`src/rtl/alu_exec_ctrl.sv`:
```
// Multi-cycle execute controller for the 9-bit ALU: IDLE -> READ -> EXEC -> WB, with sticky HALT.
// Optional retired-instruction counter enabled by defining ALU_EXEC_CTRL_RETIRE_CNT_EN.
module alu_exec_ctrl #(
  parameter int DW   = 9,
  parameter int NREG = 4
) (
  input  logic                     clk,
  input  logic                     rst_n,
  input  logic                     instr_valid,
  output logic                     instr_ready,
  input  logic [16:0]              instr,
  output logic [3:0]               alu_op,
  output logic [DW-1:0]            alu_a,
  output logic [DW-1:0]            alu_b,
  input  logic [DW-1:0]            alu_out,
  output logic                     wb_valid,
  output logic [$clog2(NREG)-1:0]  wb_rd,
  output logic [DW-1:0]            wb_data,
  output logic                     halted,
  output logic                     illegal,
  output logic [15:0]              retired_cnt
);

  localparam logic [3:0] OP_NOP  = 4'b1011;
  localparam logic [3:0] OP_HALT = 4'b1111;

  typedef enum logic [2:0] {
    S_IDLE = 3'd0,
    S_READ = 3'd1,
    S_EXEC = 3'd2,
    S_WB   = 3'd3,
    S_HALT = 3'd4
  } state_e;

  state_e                    state_q, state_d;
  logic [16:0]               instr_q, instr_d;
  logic [3:0]                alu_op_q, alu_op_d;
  logic [DW-1:0]             alu_a_q, alu_a_d;
  logic [DW-1:0]             alu_b_q, alu_b_d;
  logic [DW-1:0]             result_q, result_d;
  logic [DW-1:0]             regs_q [NREG];
  logic [DW-1:0]             regs_d [NREG];
  logic                      instr_ready_q, instr_ready_d;
  logic                      wb_valid_q, wb_valid_d;
  logic [$clog2(NREG)-1:0]   wb_rd_q, wb_rd_d;
  logic [DW-1:0]             wb_data_q, wb_data_d;
  logic                      halted_q, halted_d;
  logic                      illegal_q, illegal_d;

  logic [3:0]                op_s;
  logic [1:0]                rd_s;
  logic [1:0]                rs_s;
  logic [DW-1:0]             imm_s;

  function automatic logic is_write(input logic [3:0] op);
    return (op <= 4'b1010);
  endfunction

  function automatic logic is_undef(input logic [3:0] op);
    return (op >= 4'b1100) && (op <= 4'b1110);
  endfunction

  assign op_s  = instr_q[16:13];
  assign rd_s  = instr_q[12:11];
  assign rs_s  = instr_q[10:9];
  assign imm_s = instr_q[8:0];

`ifdef ALU_EXEC_CTRL_RETIRE_CNT_EN
  logic [15:0] cnt_q, cnt_d;
  assign retired_cnt = cnt_q;
`else
  assign retired_cnt = 16'h0000;
`endif

  // Next-state and datapath update for every controller flop.
  always_comb begin
    state_d       = state_q;
    instr_d       = instr_q;
    alu_op_d      = alu_op_q;
    alu_a_d       = alu_a_q;
    alu_b_d       = alu_b_q;
    result_d      = result_q;
    regs_d        = regs_q;
    instr_ready_d = instr_ready_q;
    wb_valid_d    = 1'b0;
    wb_rd_d       = wb_rd_q;
    wb_data_d     = wb_data_q;
    halted_d      = halted_q;
    illegal_d     = 1'b0;
`ifdef ALU_EXEC_CTRL_RETIRE_CNT_EN
    cnt_d         = cnt_q;
`endif
    case (state_q)
      S_IDLE: begin
        if (instr_valid && instr_ready_q) begin
          instr_d       = instr;
          instr_ready_d = 1'b0;
          state_d       = S_READ;
        end else begin
          state_d       = S_IDLE;
        end
      end
      S_READ: begin
        alu_op_d = op_s;
        alu_a_d  = regs_q[rd_s];
        if (op_s[3] == 1'b0) begin
          alu_b_d = regs_q[rs_s];
        end else begin
          alu_b_d = imm_s;
        end
        state_d = S_EXEC;
      end
      S_EXEC: begin
        // Pulses are registered here so they are high during exactly the WB cycle.
        result_d = alu_out;
        if (is_write(op_s)) begin
          wb_valid_d = 1'b1;
          wb_rd_d    = rd_s;
          wb_data_d  = alu_out;
        end else begin
          wb_valid_d = 1'b0;
        end
        illegal_d = is_undef(op_s);
        state_d   = S_WB;
      end
      S_WB: begin
        if (is_write(op_s)) begin
          regs_d[rd_s] = result_q;
        end else begin
          regs_d = regs_q;
        end
`ifdef ALU_EXEC_CTRL_RETIRE_CNT_EN
        if (cnt_q != 16'hFFFF) begin
          cnt_d = cnt_q + 16'd1;
        end else begin
          cnt_d = cnt_q;
        end
`endif
        if (op_s == OP_HALT) begin
          halted_d = 1'b1;
          state_d  = S_HALT;
        end else begin
          alu_op_d      = OP_NOP;
          alu_a_d       = {DW{1'b0}};
          alu_b_d       = {DW{1'b0}};
          instr_ready_d = 1'b1;
          state_d       = S_IDLE;
        end
      end
      S_HALT: begin
        instr_ready_d = 1'b0;
        state_d       = S_HALT;
      end
      default: begin
        instr_ready_d = 1'b1;
        state_d       = S_IDLE;
      end
    endcase
  end

  // Controller state, register file and registered outputs with synchronous reset.
  always_ff @(posedge clk) begin
    if (!rst_n) begin
      state_q       <= S_IDLE;
      instr_q       <= 17'h00000;
      alu_op_q      <= OP_NOP;
      alu_a_q       <= {DW{1'b0}};
      alu_b_q       <= {DW{1'b0}};
      result_q      <= {DW{1'b0}};
      for (int i = 0; i < NREG; i++) begin
        regs_q[i] <= {DW{1'b0}};
      end
      instr_ready_q <= 1'b1;
      wb_valid_q    <= 1'b0;
      wb_rd_q       <= '0;
      wb_data_q     <= {DW{1'b0}};
      halted_q      <= 1'b0;
      illegal_q     <= 1'b0;
`ifdef ALU_EXEC_CTRL_RETIRE_CNT_EN
      cnt_q         <= 16'h0000;
`endif
    end else begin
      state_q       <= state_d;
      instr_q       <= instr_d;
      alu_op_q      <= alu_op_d;
      alu_a_q       <= alu_a_d;
      alu_b_q       <= alu_b_d;
      result_q      <= result_d;
      regs_q        <= regs_d;
      instr_ready_q <= instr_ready_d;
      wb_valid_q    <= wb_valid_d;
      wb_rd_q       <= wb_rd_d;
      wb_data_q     <= wb_data_d;
      halted_q      <= halted_d;
      illegal_q     <= illegal_d;
`ifdef ALU_EXEC_CTRL_RETIRE_CNT_EN
      cnt_q         <= cnt_d;
`endif
    end
  end

  assign instr_ready = instr_ready_q;
  assign alu_op      = alu_op_q;
  assign alu_a       = alu_a_q;
  assign alu_b       = alu_b_q;
  assign wb_valid    = wb_valid_q;
  assign wb_rd       = wb_rd_q;
  assign wb_data     = wb_data_q;
  assign halted      = halted_q;
  assign illegal     = illegal_q;

endmodule

```
`config.mk`:
```
export PLATFORM = ihp-sg13g2
export DESIGN_NAME = alu_exec_ctrl
export DESIGN_NICKNAME = d
export VERILOG_FILES = /design/src/rtl/alu_exec_ctrl.sv
export SDC_FILE = /design/constraint.sdc
export NUM_CORES = 1
export LEC_CHECK = 0
export BUFFER_PORTS_ARGS = -buffer_cell sg13g2_buf_2
export CAP_MARGIN = 20
export CORE_MARGIN = 22
export CORE_UTILIZATION = 57
export DETAILED_ROUTE_END_ITERATION = 10
export GPL_TIMING_DRIVEN = 0
export PLACE_DENSITY = 0.82
export SYNTH_ARGS = -nofsm -noshare
export SYNTH_HDL_FRONTEND = slang
export SYNTH_SLANG_ARGS = --single-unit
export TNS_END_PERCENT = 10
```
`constraint.sdc`:
```
create_clock -name clk -period 1.3 [get_ports clk]
set_clock_uncertainty 0.15 [all_clocks]
set_input_delay 0.195 -clock clk [delete_from_list [all_inputs] [get_ports clk]]
set_output_delay 0.195 -clock clk [all_outputs]
set_load 0.05 [all_outputs]
```
==> metrics.md, run 1 <==
| Metric | Value |
|---|---|
| Fin crit period | roughly 1.3 ns |
| Outcome | complete, but fails checks |
| Failing checks | max-fanout violations, negative setup slack |
| Slowest cell on crit path | dfrbpq_2 |
| Max Root-Sink Buffers | 2 |
| Pwr/cell area | 578.3 nW/um2 |
| Crit path DAT | 1.39 ns |
| Clock transition at path regs | 0.04 ns |
| Unrepaired setup endpoints after global routing | yes |
| Max FO, Critical Path | 4 |
| Initial Utilization | 59.25% |
| Design Power | 0.007298 W |
| Cell variety after synth | 31 |
| Ys Warns | 1 |
| Clock Latency Late Sink | 0.34 ns |
| Final worst setup slack | -0.01244 ns |
| Mapped Avg Cell Area | between 20 and 25 um2 |
| # IOs | between 80 and 90 |
| Slew HR | 90.95% |
| Post-DRT Antenna Nets | 0 |
| Slew Viols, Final | 0 |
| Endpoint type of the worst setup path | flop |
| Tapcell count | 0 |
| Share of cells above drive strength 1 | 18.40% |
| Initial antenna violation count | 0 |
| CTS tree | done |
| Max incr delay on CP | 0.19 ns |
| Die Wd | between 150 and 200 um |
| Fin. Hold Viols | 0 |
| Grt Metal3 use | around 14% |
| Core area | 16050 um2 |
| Area of the multi-input gates | 3968 um2 |
| Max-fanout violation count | 1 |
| Port Buffers | 64 |
| Sequential Area | 5008 um2 |
| Post-Syn Instances | 471 |
| CP most frequent cell | buf_1 |
| Min-delay worst type | in2reg |
| DP Wirelength | roughly 16 mm |
| Worst Tran Pin Value | 0.2270 ns |
| Dpl ws | -0.5135 ns |
| Nets | around 770 |
| Drt first pass iters | 4 |
| Number of global-route vias before repair | 4295 |
| N_diodes | 0 |
| WP data required | 1.37 ns |
| Max Cap Viol | 0 |
| Synth Cell Area | 9507 um2 |
| Critical Path Start Type | flop |
| WL final | 21.13 mm |
| Final cell count without fillers | 750 |
| Synth Register Bits | ~100 |
| Metal4 Use GR | 0.6427% |
| Sequential fraction of the synthesis area | 52.56% |
| WP buf/inv | 4 |
| CTS Buf Count | 17 |
| Finished Cell Area | between 10000 and 15000 um2 |
| Root Buffer | buf_4 |
| Routed len/inst | 28.17 um |
| Global routing's busiest layer | Metal2 |
| Fill count | 598 |
| Vias per cell | 5.469 |
| RD Place Congestion | about 0.53 |
| Drt drc | 0 |
| GRT overflow | 0 |
| Global-route wire length before repair | ~31 mm |
| Final setup violation count | 6 |
| Largest vdd supply drop | 0.008225 V |
| Post-placement cell count | 681 |
| CP cell instances | buf_8 > buf_1 > nand3b_1 > nor4_2 > buf_2 > buf_1 > mux2_1 |
| Crit path kind | reg2reg |
| Metal2 Use GR | a little under a quarter |
| Tcrit/Tclk final | 101.0% |
| Top delay family on crit path | buffers and inverters |
| Initial drt markers | 230 |
| Largest net degree at the start of global routing | 17 |
| # clock sinks | 102 |
| Std cell rows | 33 |
| Die Y | about 170 um |
| Leakage power | around 320 nW |
| Placed cell area | between 10000 and 15000 um2 |
| Area Overhead vs Synth | 32.73% |
| GRT Resource Usage Total | a little under a tenth |
| Via count | 4102 |
| Die area | around 30000 um2 |
| CTS H-tree depth | 4 |
| Fmax achieved | 761.9 MHz |
-- flip-flops by register name, summed over array words and instances (netlist names), 2 cells and up --
register and flops:
alu_op 4, wb_data 9, alu_b 9, state_q 3, wb_rd 2, instr_q 17, alu_a 9, regs_q 36
result_q 9
-- final timing paths --
path | to | startpoint | cells past startpoint | slack [ns]
min | alu_b[7]$_SDFFE_PN0P_ | rst_n | 4 | 0.12
min reg2reg | alu_op[3]$_SDFFE_PN1P_ | alu_op[3]$_SDFFE_PN1P_ | 2 | 0.14
max | regs_q[27]$_SDFFE_PN0P_ | state_q[2]$_SDFF_PN0_ | 7 | -0.01
max reg2reg | regs_q[27]$_SDFFE_PN0P_ | state_q[2]$_SDFF_PN0_ | 7 | -0.01
-- layout by cell type, fill, tap and decap left out, drive strengths merged --
master / Yosys / final
buf: 55 / 181
and2: 96 / 96
inv: 5 / 15
dfrbpq: 102 / 102
a21oi: 5 / 5
o21ai: 14 / 14
nand2: 3 / 3
or2: 1 / 1
mux4: 10 / 10
nand3: 5 / 5
a21o: 8 / 8
or4: 1 / 1
nor4: 1 / 1
a22oi: 10 / 10
nand2b: 12 / 12
nor3: 10 / 10
mux2: 89 / 89
nand3b: 2 / 2
nor2b: 16 / 16
xnor2: 1 / 1
nor2: 18 / 18
tiehi: 1 / 102
nand4: 5 / 5
dlygate4sd3: 0 / 27
tielo: 1 / 16
-- through the flow --
| stage | hold slack, ns | utilization [%] | TNS (ns) |
|---|---|---|---|
| 2_1_floorplan | 0.1348 | - | 0 |
| 3_3_place_gp | 0.1307 | 68.11 | -0.02903 |
| 3_5_place_dp | 0.1358 | 69.47 | -25.10 |
| 4_1_cts | 0.08274 | 76.90 | -0.3098 |
| 5_1_grt | 0.1319 | 78.64 | -3.386 |
| 6_report | 0.1225 | 78.64 | -0.03144 |
-- worst register-to-register path, stage by stage, from the launching register on --
cell and delay [ns]:
dfrbpq_2 0.19, buf_8 0.08, buf_1 0.08, nand3b_1 0.17, nor4_2 0.14, buf_2 0.12, buf_1 0.11, mux2_1 0.17
-- layer usage --
| layer | vias up | wire length, um |
|---|---|---|
| Metal1 | 2115 | - |
| Metal2 | 1846 | 11010 |
| Metal3 | 139 | 8821 |
| Metal4 | 2 | 1282 |
| Metal5 | - | 15 |
-- Yosys cell counts, drive strengths merged --
master / n / share of area, %
a21o: 8 / 1.1
a21oi: 5 / 0.48
a22oi: 10 / 1.1
and2: 96 / 9.2
buf: 55 / 5.6
dfrbpq: 102 / 53
inv: 5 / 0.31
mux2: 89 / 17
mux4: 10 / 4.0
nand2: 3 / 0.23
nand2b: 12 / 1.1
nand3: 5 / 0.48
nand3b: 2 / 0.27
nand4: 5 / 0.57
nor2: 18 / 1.4
nor2b: 16 / 1.6
nor3: 10 / 0.95
nor4: 1 / 0.11
o21ai: 14 / 1.3
or2: 1 / 0.095
or4: 1 / 0.15
tiehi: 1 / 0.076
tielo: 1 / 0.076
xnor2: 1 / 0.15
-- cell type report --
| cell class | count | share of cell area [%] |
|---|---|---|
| plain buffers | 51 | 3.968 |
| clock buffers | 17 | 3.106 |
| clock inverters | 10 | 0.4313 |
| inverters | 5 | 0.3163 |
| multi-input cells | 307 | 31.44 |
| flip-flops and latches | 102 | 39.68 |
| tie cells | 118 | 6.786 |
| repair buffers | 140 | 14.26 |
-- where the power goes --
part | internal (W) | switching, W | total (W)
logic | 0.000572 | 0.000531 | 0.00110
registers | 0.00440 | 0.0000559 | 0.00446
clock network | 0.000952 | 0.000786 | 0.00174
total | 0.00592 | 0.00137 | 0.00730
-- kinds of logic after synthesis --
family / Yosys count / synth area share [%]
xor+xnor: 1 / 0.1527
buf+inv: 60 / 5.954
other cells: 2 / 0.1527
flops: 102 / 52.56
compound gates: 37 / 4.023
simple gates: 170 / 16.16
mux: 99 / 20.99
-- what timing repair did --
action,in CTS,in global routing
hold endpoints to repair,36,0
gates resized for setup,52,26
setup endpoints to repair,91,80
hold buffers,27,0
setup buffers,8,11
pin swaps,6,17
No activity file was read; power rests on OpenSTA's default activity.
==> run 2, diff against run 1 <==
--- a/config.mk
+++ b/config.mk
@@ -7,10 +7,10 @@
 export LEC_CHECK = 0
 export BUFFER_PORTS_ARGS = -buffer_cell sg13g2_buf_2
-export CAP_MARGIN = 20
+export CAP_MARGIN = 10
 export CORE_MARGIN = 22
-export CORE_UTILIZATION = 57
+export CORE_UTILIZATION = 62
 export DETAILED_ROUTE_END_ITERATION = 10
 export GPL_TIMING_DRIVEN = 0
-export PLACE_DENSITY = 0.82
+export PLACE_DENSITY = 0.88
 export SYNTH_ARGS = -nofsm -noshare
 export SYNTH_HDL_FRONTEND = slang
==> constraint.sdc (replaced) <==
create_clock -name clk -period 1.6 [get_ports clk]
set_clock_uncertainty 0.15 [all_clocks]
set_input_delay 0.16 -clock clk [delete_from_list [all_inputs] [get_ports clk]]
set_output_delay 0.16 -clock clk [all_outputs]
set_load 0.05 [all_outputs]
==> run 2 against run 1 <==
Effect of this change:
- the flow finishes with violations (max-fanout violations)
- wire length decreased by 2.9%
- global-route usage increased by 0.84 points
- die area decreased by 6.1%
- total power decreased by 20%
- sequential power decreased by 19%
- sequential cell count unchanged
- clock-buffer cell count unchanged
- clock power decreased by 19%
- first-iteration DRC count decreased by 8.7%
- sequential share of layout area increased by 1.6 points
- cell count decreased by 1.7%
==> metrics.md, run 2 (synthesized netlist as in run 1, its figures left out) <==
| Metric | Value |
|---|---|
| Clock Latency Late Sink | 0.34 ns (about the same) |
| Biggest regs | regs_q: 36 flops, instr_q: 17 flops |
| Fin. Hold Viols | 0 (unchanged) |
| Die Y | 167.8 um (-3.1%) |
| Port Buffers | 64 (unchanged) |
| Max Cap Viol | 0 (unchanged) |
| Critical Path Start Type | flop |
| Fmax achieved | 640.3 MHz (-16%) |
| Final setup TNS | 0 ns (+0.03144 ns) |
| N_diodes | 0 (unchanged) |
| Initial drt markers | 210 (-8.7%) |
| Switching part of the total | 18.82% (about the same) |
| Slew Viols, Final | 0 (unchanged) |
| WL final | 20.51 mm (-2.9%) |
| Root Buffer | buf_4 |
| Pint | 0.004737 W (-20%) |
| Min-delay worst type | in2reg |
| Fin crit period | 1.562 ns (+0.2494 ns) |
| DP Wirelength | 16.07 mm (+1.7%) |
| Std cell rows | 32 (-3.0%) |
| CP cell instances | buf_8 > buf_4 > nand4_1 > o21ai_1 > buf_2 > and2_2 > buf_8 > buf_2 > a21o_1 |
| Via count | 4109 (+0.17%) |
| Routed len/inst | 27.82 um (-1.2%) |
| # IOs | 82 (unchanged) |
| Clock transition at path regs | 0.04 ns (about the same) |
| GRT Resource Usage Total | 10.05% (+0.84 points) |
| CTS H-tree depth | 4 (unchanged) |
| Finished Cell Area | 12090 um2 (-4.2%) |
| Setup crit end | alu_b[1]$_SDFFE_PN0P_ |
| Dpl ws | -0.1822 ns (+0.3312 ns) |
| Max-fanout violation count | 1 (unchanged) |
| Max Root-Sink Buffers | 2 (unchanged) |
| RD Place Congestion | 0.5264 (-1.3%) |
| Share of cells above drive strength 1 | 16.01% (-2.4 points) |
| Outcome | complete, but fails checks |
| Slowest cell on crit path | dfrbpq_1 |
| Global-route wire length before repair | 31.53 mm (+1.5%) |
| Leakage power | 269.8 nW (-15%) |
| Drt drc | 0 (unchanged) |
| Pwr/cell area | 482.6 nW/um2 (-17%) |
| Largest vdd supply drop | 0.009142 V (+11%) |
| WP buf/inv | 5 (+1) |
| FF-to-FF Start | instr_q[16]$_SDFFE_PN0P_ |
| Tapcell count | 0 (unchanged) |
| Worst hold slack | 0.05046 ns (-0.07199 ns) |
| Comb pwr share | 13.9% (-1.2 points) |
| Die area | 28170 um2 (-6.1%) |
| WL Metal2 | 10.95 mm (-0.52%) |
| Largest net degree at the start of global routing | 17 (unchanged) |
| Max incr delay on CP | 0.19 ns (about the same) |
| Tcrit/Tclk final | 97.62% (-3.3 points) |
| Crit path DAT | 1.63 ns (+0.24 ns) |
| Drt first pass iters | 4 (unchanged) |
| Worst Tran Pin Value | 0.3917 ns (+0.1647 ns) |
| GRT overflow | 0 (unchanged) |
| Area Overhead vs Synth | 27.19% |
| Clock power frac | 24.2% (+0.4 points) |
| Nets | 758 (-1.7%) |
| Commonest non-fill, non-tap cells in the layout | 102 x dfrbpq_1, 102 x tiehi, 95 x and2_1 |
| CTS tree | done |
| Top delay family on crit path | buffers and inverters |
| Sequential share of power | 61.9% (+0.8 points) |
| Max FO, Critical Path | 8 (+4) |
| Endpoint type of the worst setup path | flop |
| NetSw | 0.001098 W (-20%) |
| Post-DRT Antenna Nets | 0 (unchanged) |
| Metal3 routed WL | 8.499 mm (-3.7%) |
| Max Used Layer | Metal5 |
| Die Wd | 167.8 um (-3.1%) |
| Initial antenna violation count | 0 (unchanged) |
| Final setup violation count | 0 (-6) |
| Vias per cell | 5.575 (+1.9%) |
| Crit path kind | reg2reg |
| Failing checks | max-fanout violations |
| # clock sinks | 102 (unchanged) |
| Slew HR | 84.38% (-6.6 points) |
| Initial Utilization | 63.72% (+4.5 points) |
| Biggest register | regs_q |
| Core area | 14920 um2 (-7.0%) |
| Fill count | 530 (-11%) |
| Placed cell area | 11150 um2 (unchanged) |
| Worst reg-to-reg setup slack | 0.04 ns (+0.05 ns) |
| CTS Buf Count | 17 (unchanged) |
| Stages on worst setup path | 9 (+2) |
| Number of global-route vias before repair | 4254 (-0.95%) |
| Final worst setup slack | 0.03815 ns (+0.05059 ns) |
| WP data required | 1.67 ns (+0.30 ns) |
| Wire length on Metal4 | 1.040 mm (-19%) |
| Worst r2r dst | alu_b[1]$_SDFFE_PN0P_ |
| CP startpoint | instr_q[16]$_SDFFE_PN0P_ |
| Worst Reg-to-Reg Cells | 9 (+2) |
| Max reg flops | 36 (unchanged) |
run 2: power groups by stage:
stage	clock network, W	logic (W)	registers [W]
2_1_floorplan	0	0.000490	0.00370
3_3_place_gp	0	0.000682	0.00364
3_5_place_dp	0	0.000740	0.00365
4_1_cts	0.00142	0.000788	0.00361
5_1_grt	0.00152	0.000867	0.00362
6_report	0.00141	0.000812	0.00361
run 2: stage by stage:
step | util (%) | std cells | total power, W
floorplan | - | 587 | 0.004195
global placement | 73.25 | 651 | 0.004327
detailed placement | 74.71 | 681 | 0.004390
CTS | 80.80 | 736 | 0.005818
global route | 81.04 | 737 | 0.005999
finish | 81.04 | 737 | 0.005836
run 2: timing repair:
item | 4_1_cts | 5_1_grt
setup buffers | 1 | 1
gates resized for setup | 7 | 9
endpoints found under the hold margin | 36 | 0
hold buffers | 27 | 0
gates cloned | 0 | 0
pin swaps | 1 | 2
setup endpoints to repair | 40 | 45
run 2: per-layer routing:
layer | vias to the layer above | global-route usage, %
Metal1 | 2084 | -
Metal2 | 1858 | 26.78
Metal3 | 165 | 14.52
Metal4 | 2 | 0.4335
Metal5 | - | 0
run 2: worst min-delay path by stage:
stage                     cells after the start                      to                     start  slack (ns)
after floorplan                               2      illegal$_SDFF_PN0_  instr_q[15]$_SDFFE_PN0P_        0.13
after global placement                        2  alu_op[3]$_SDFFE_PN1P_    alu_op[3]$_SDFFE_PN1P_        0.13
after detailed placement                      2  alu_op[3]$_SDFFE_PN1P_    alu_op[3]$_SDFFE_PN1P_        0.15
after CTS                                     4   alu_b[7]$_SDFFE_PN0P_                     rst_n        0.03
after global routing                          4   alu_b[7]$_SDFFE_PN0P_                     rst_n        0.05
final                                         4   alu_b[7]$_SDFFE_PN0P_                     rst_n        0.05
run 2: tightest hold or removal path, stage by stage:
cell and delay [ns]:
buf_1 0.11, buf_1 0.11, nand3_1 0.05, nand3b_1 0.07
run 2: area by class of cell:
| type | instances | area, um2 | area share [%] |
|---|---|---|---|
| inverter | 5 | 29.03 | 0.2401 |
| sequential | 102 | 4997 | 41.32 |
| multi-input combinational | 307 | 3937 | 32.56 |
| clock buffer | 17 | 391.9 | 3.241 |
| timing repair buffer | 123 | 1290 | 10.67 |
| tie | 118 | 856.4 | 7.082 |
| clock inverter | 10 | 54.43 | 0.4501 |
| buffer | 55 | 537.1 | 4.441 |
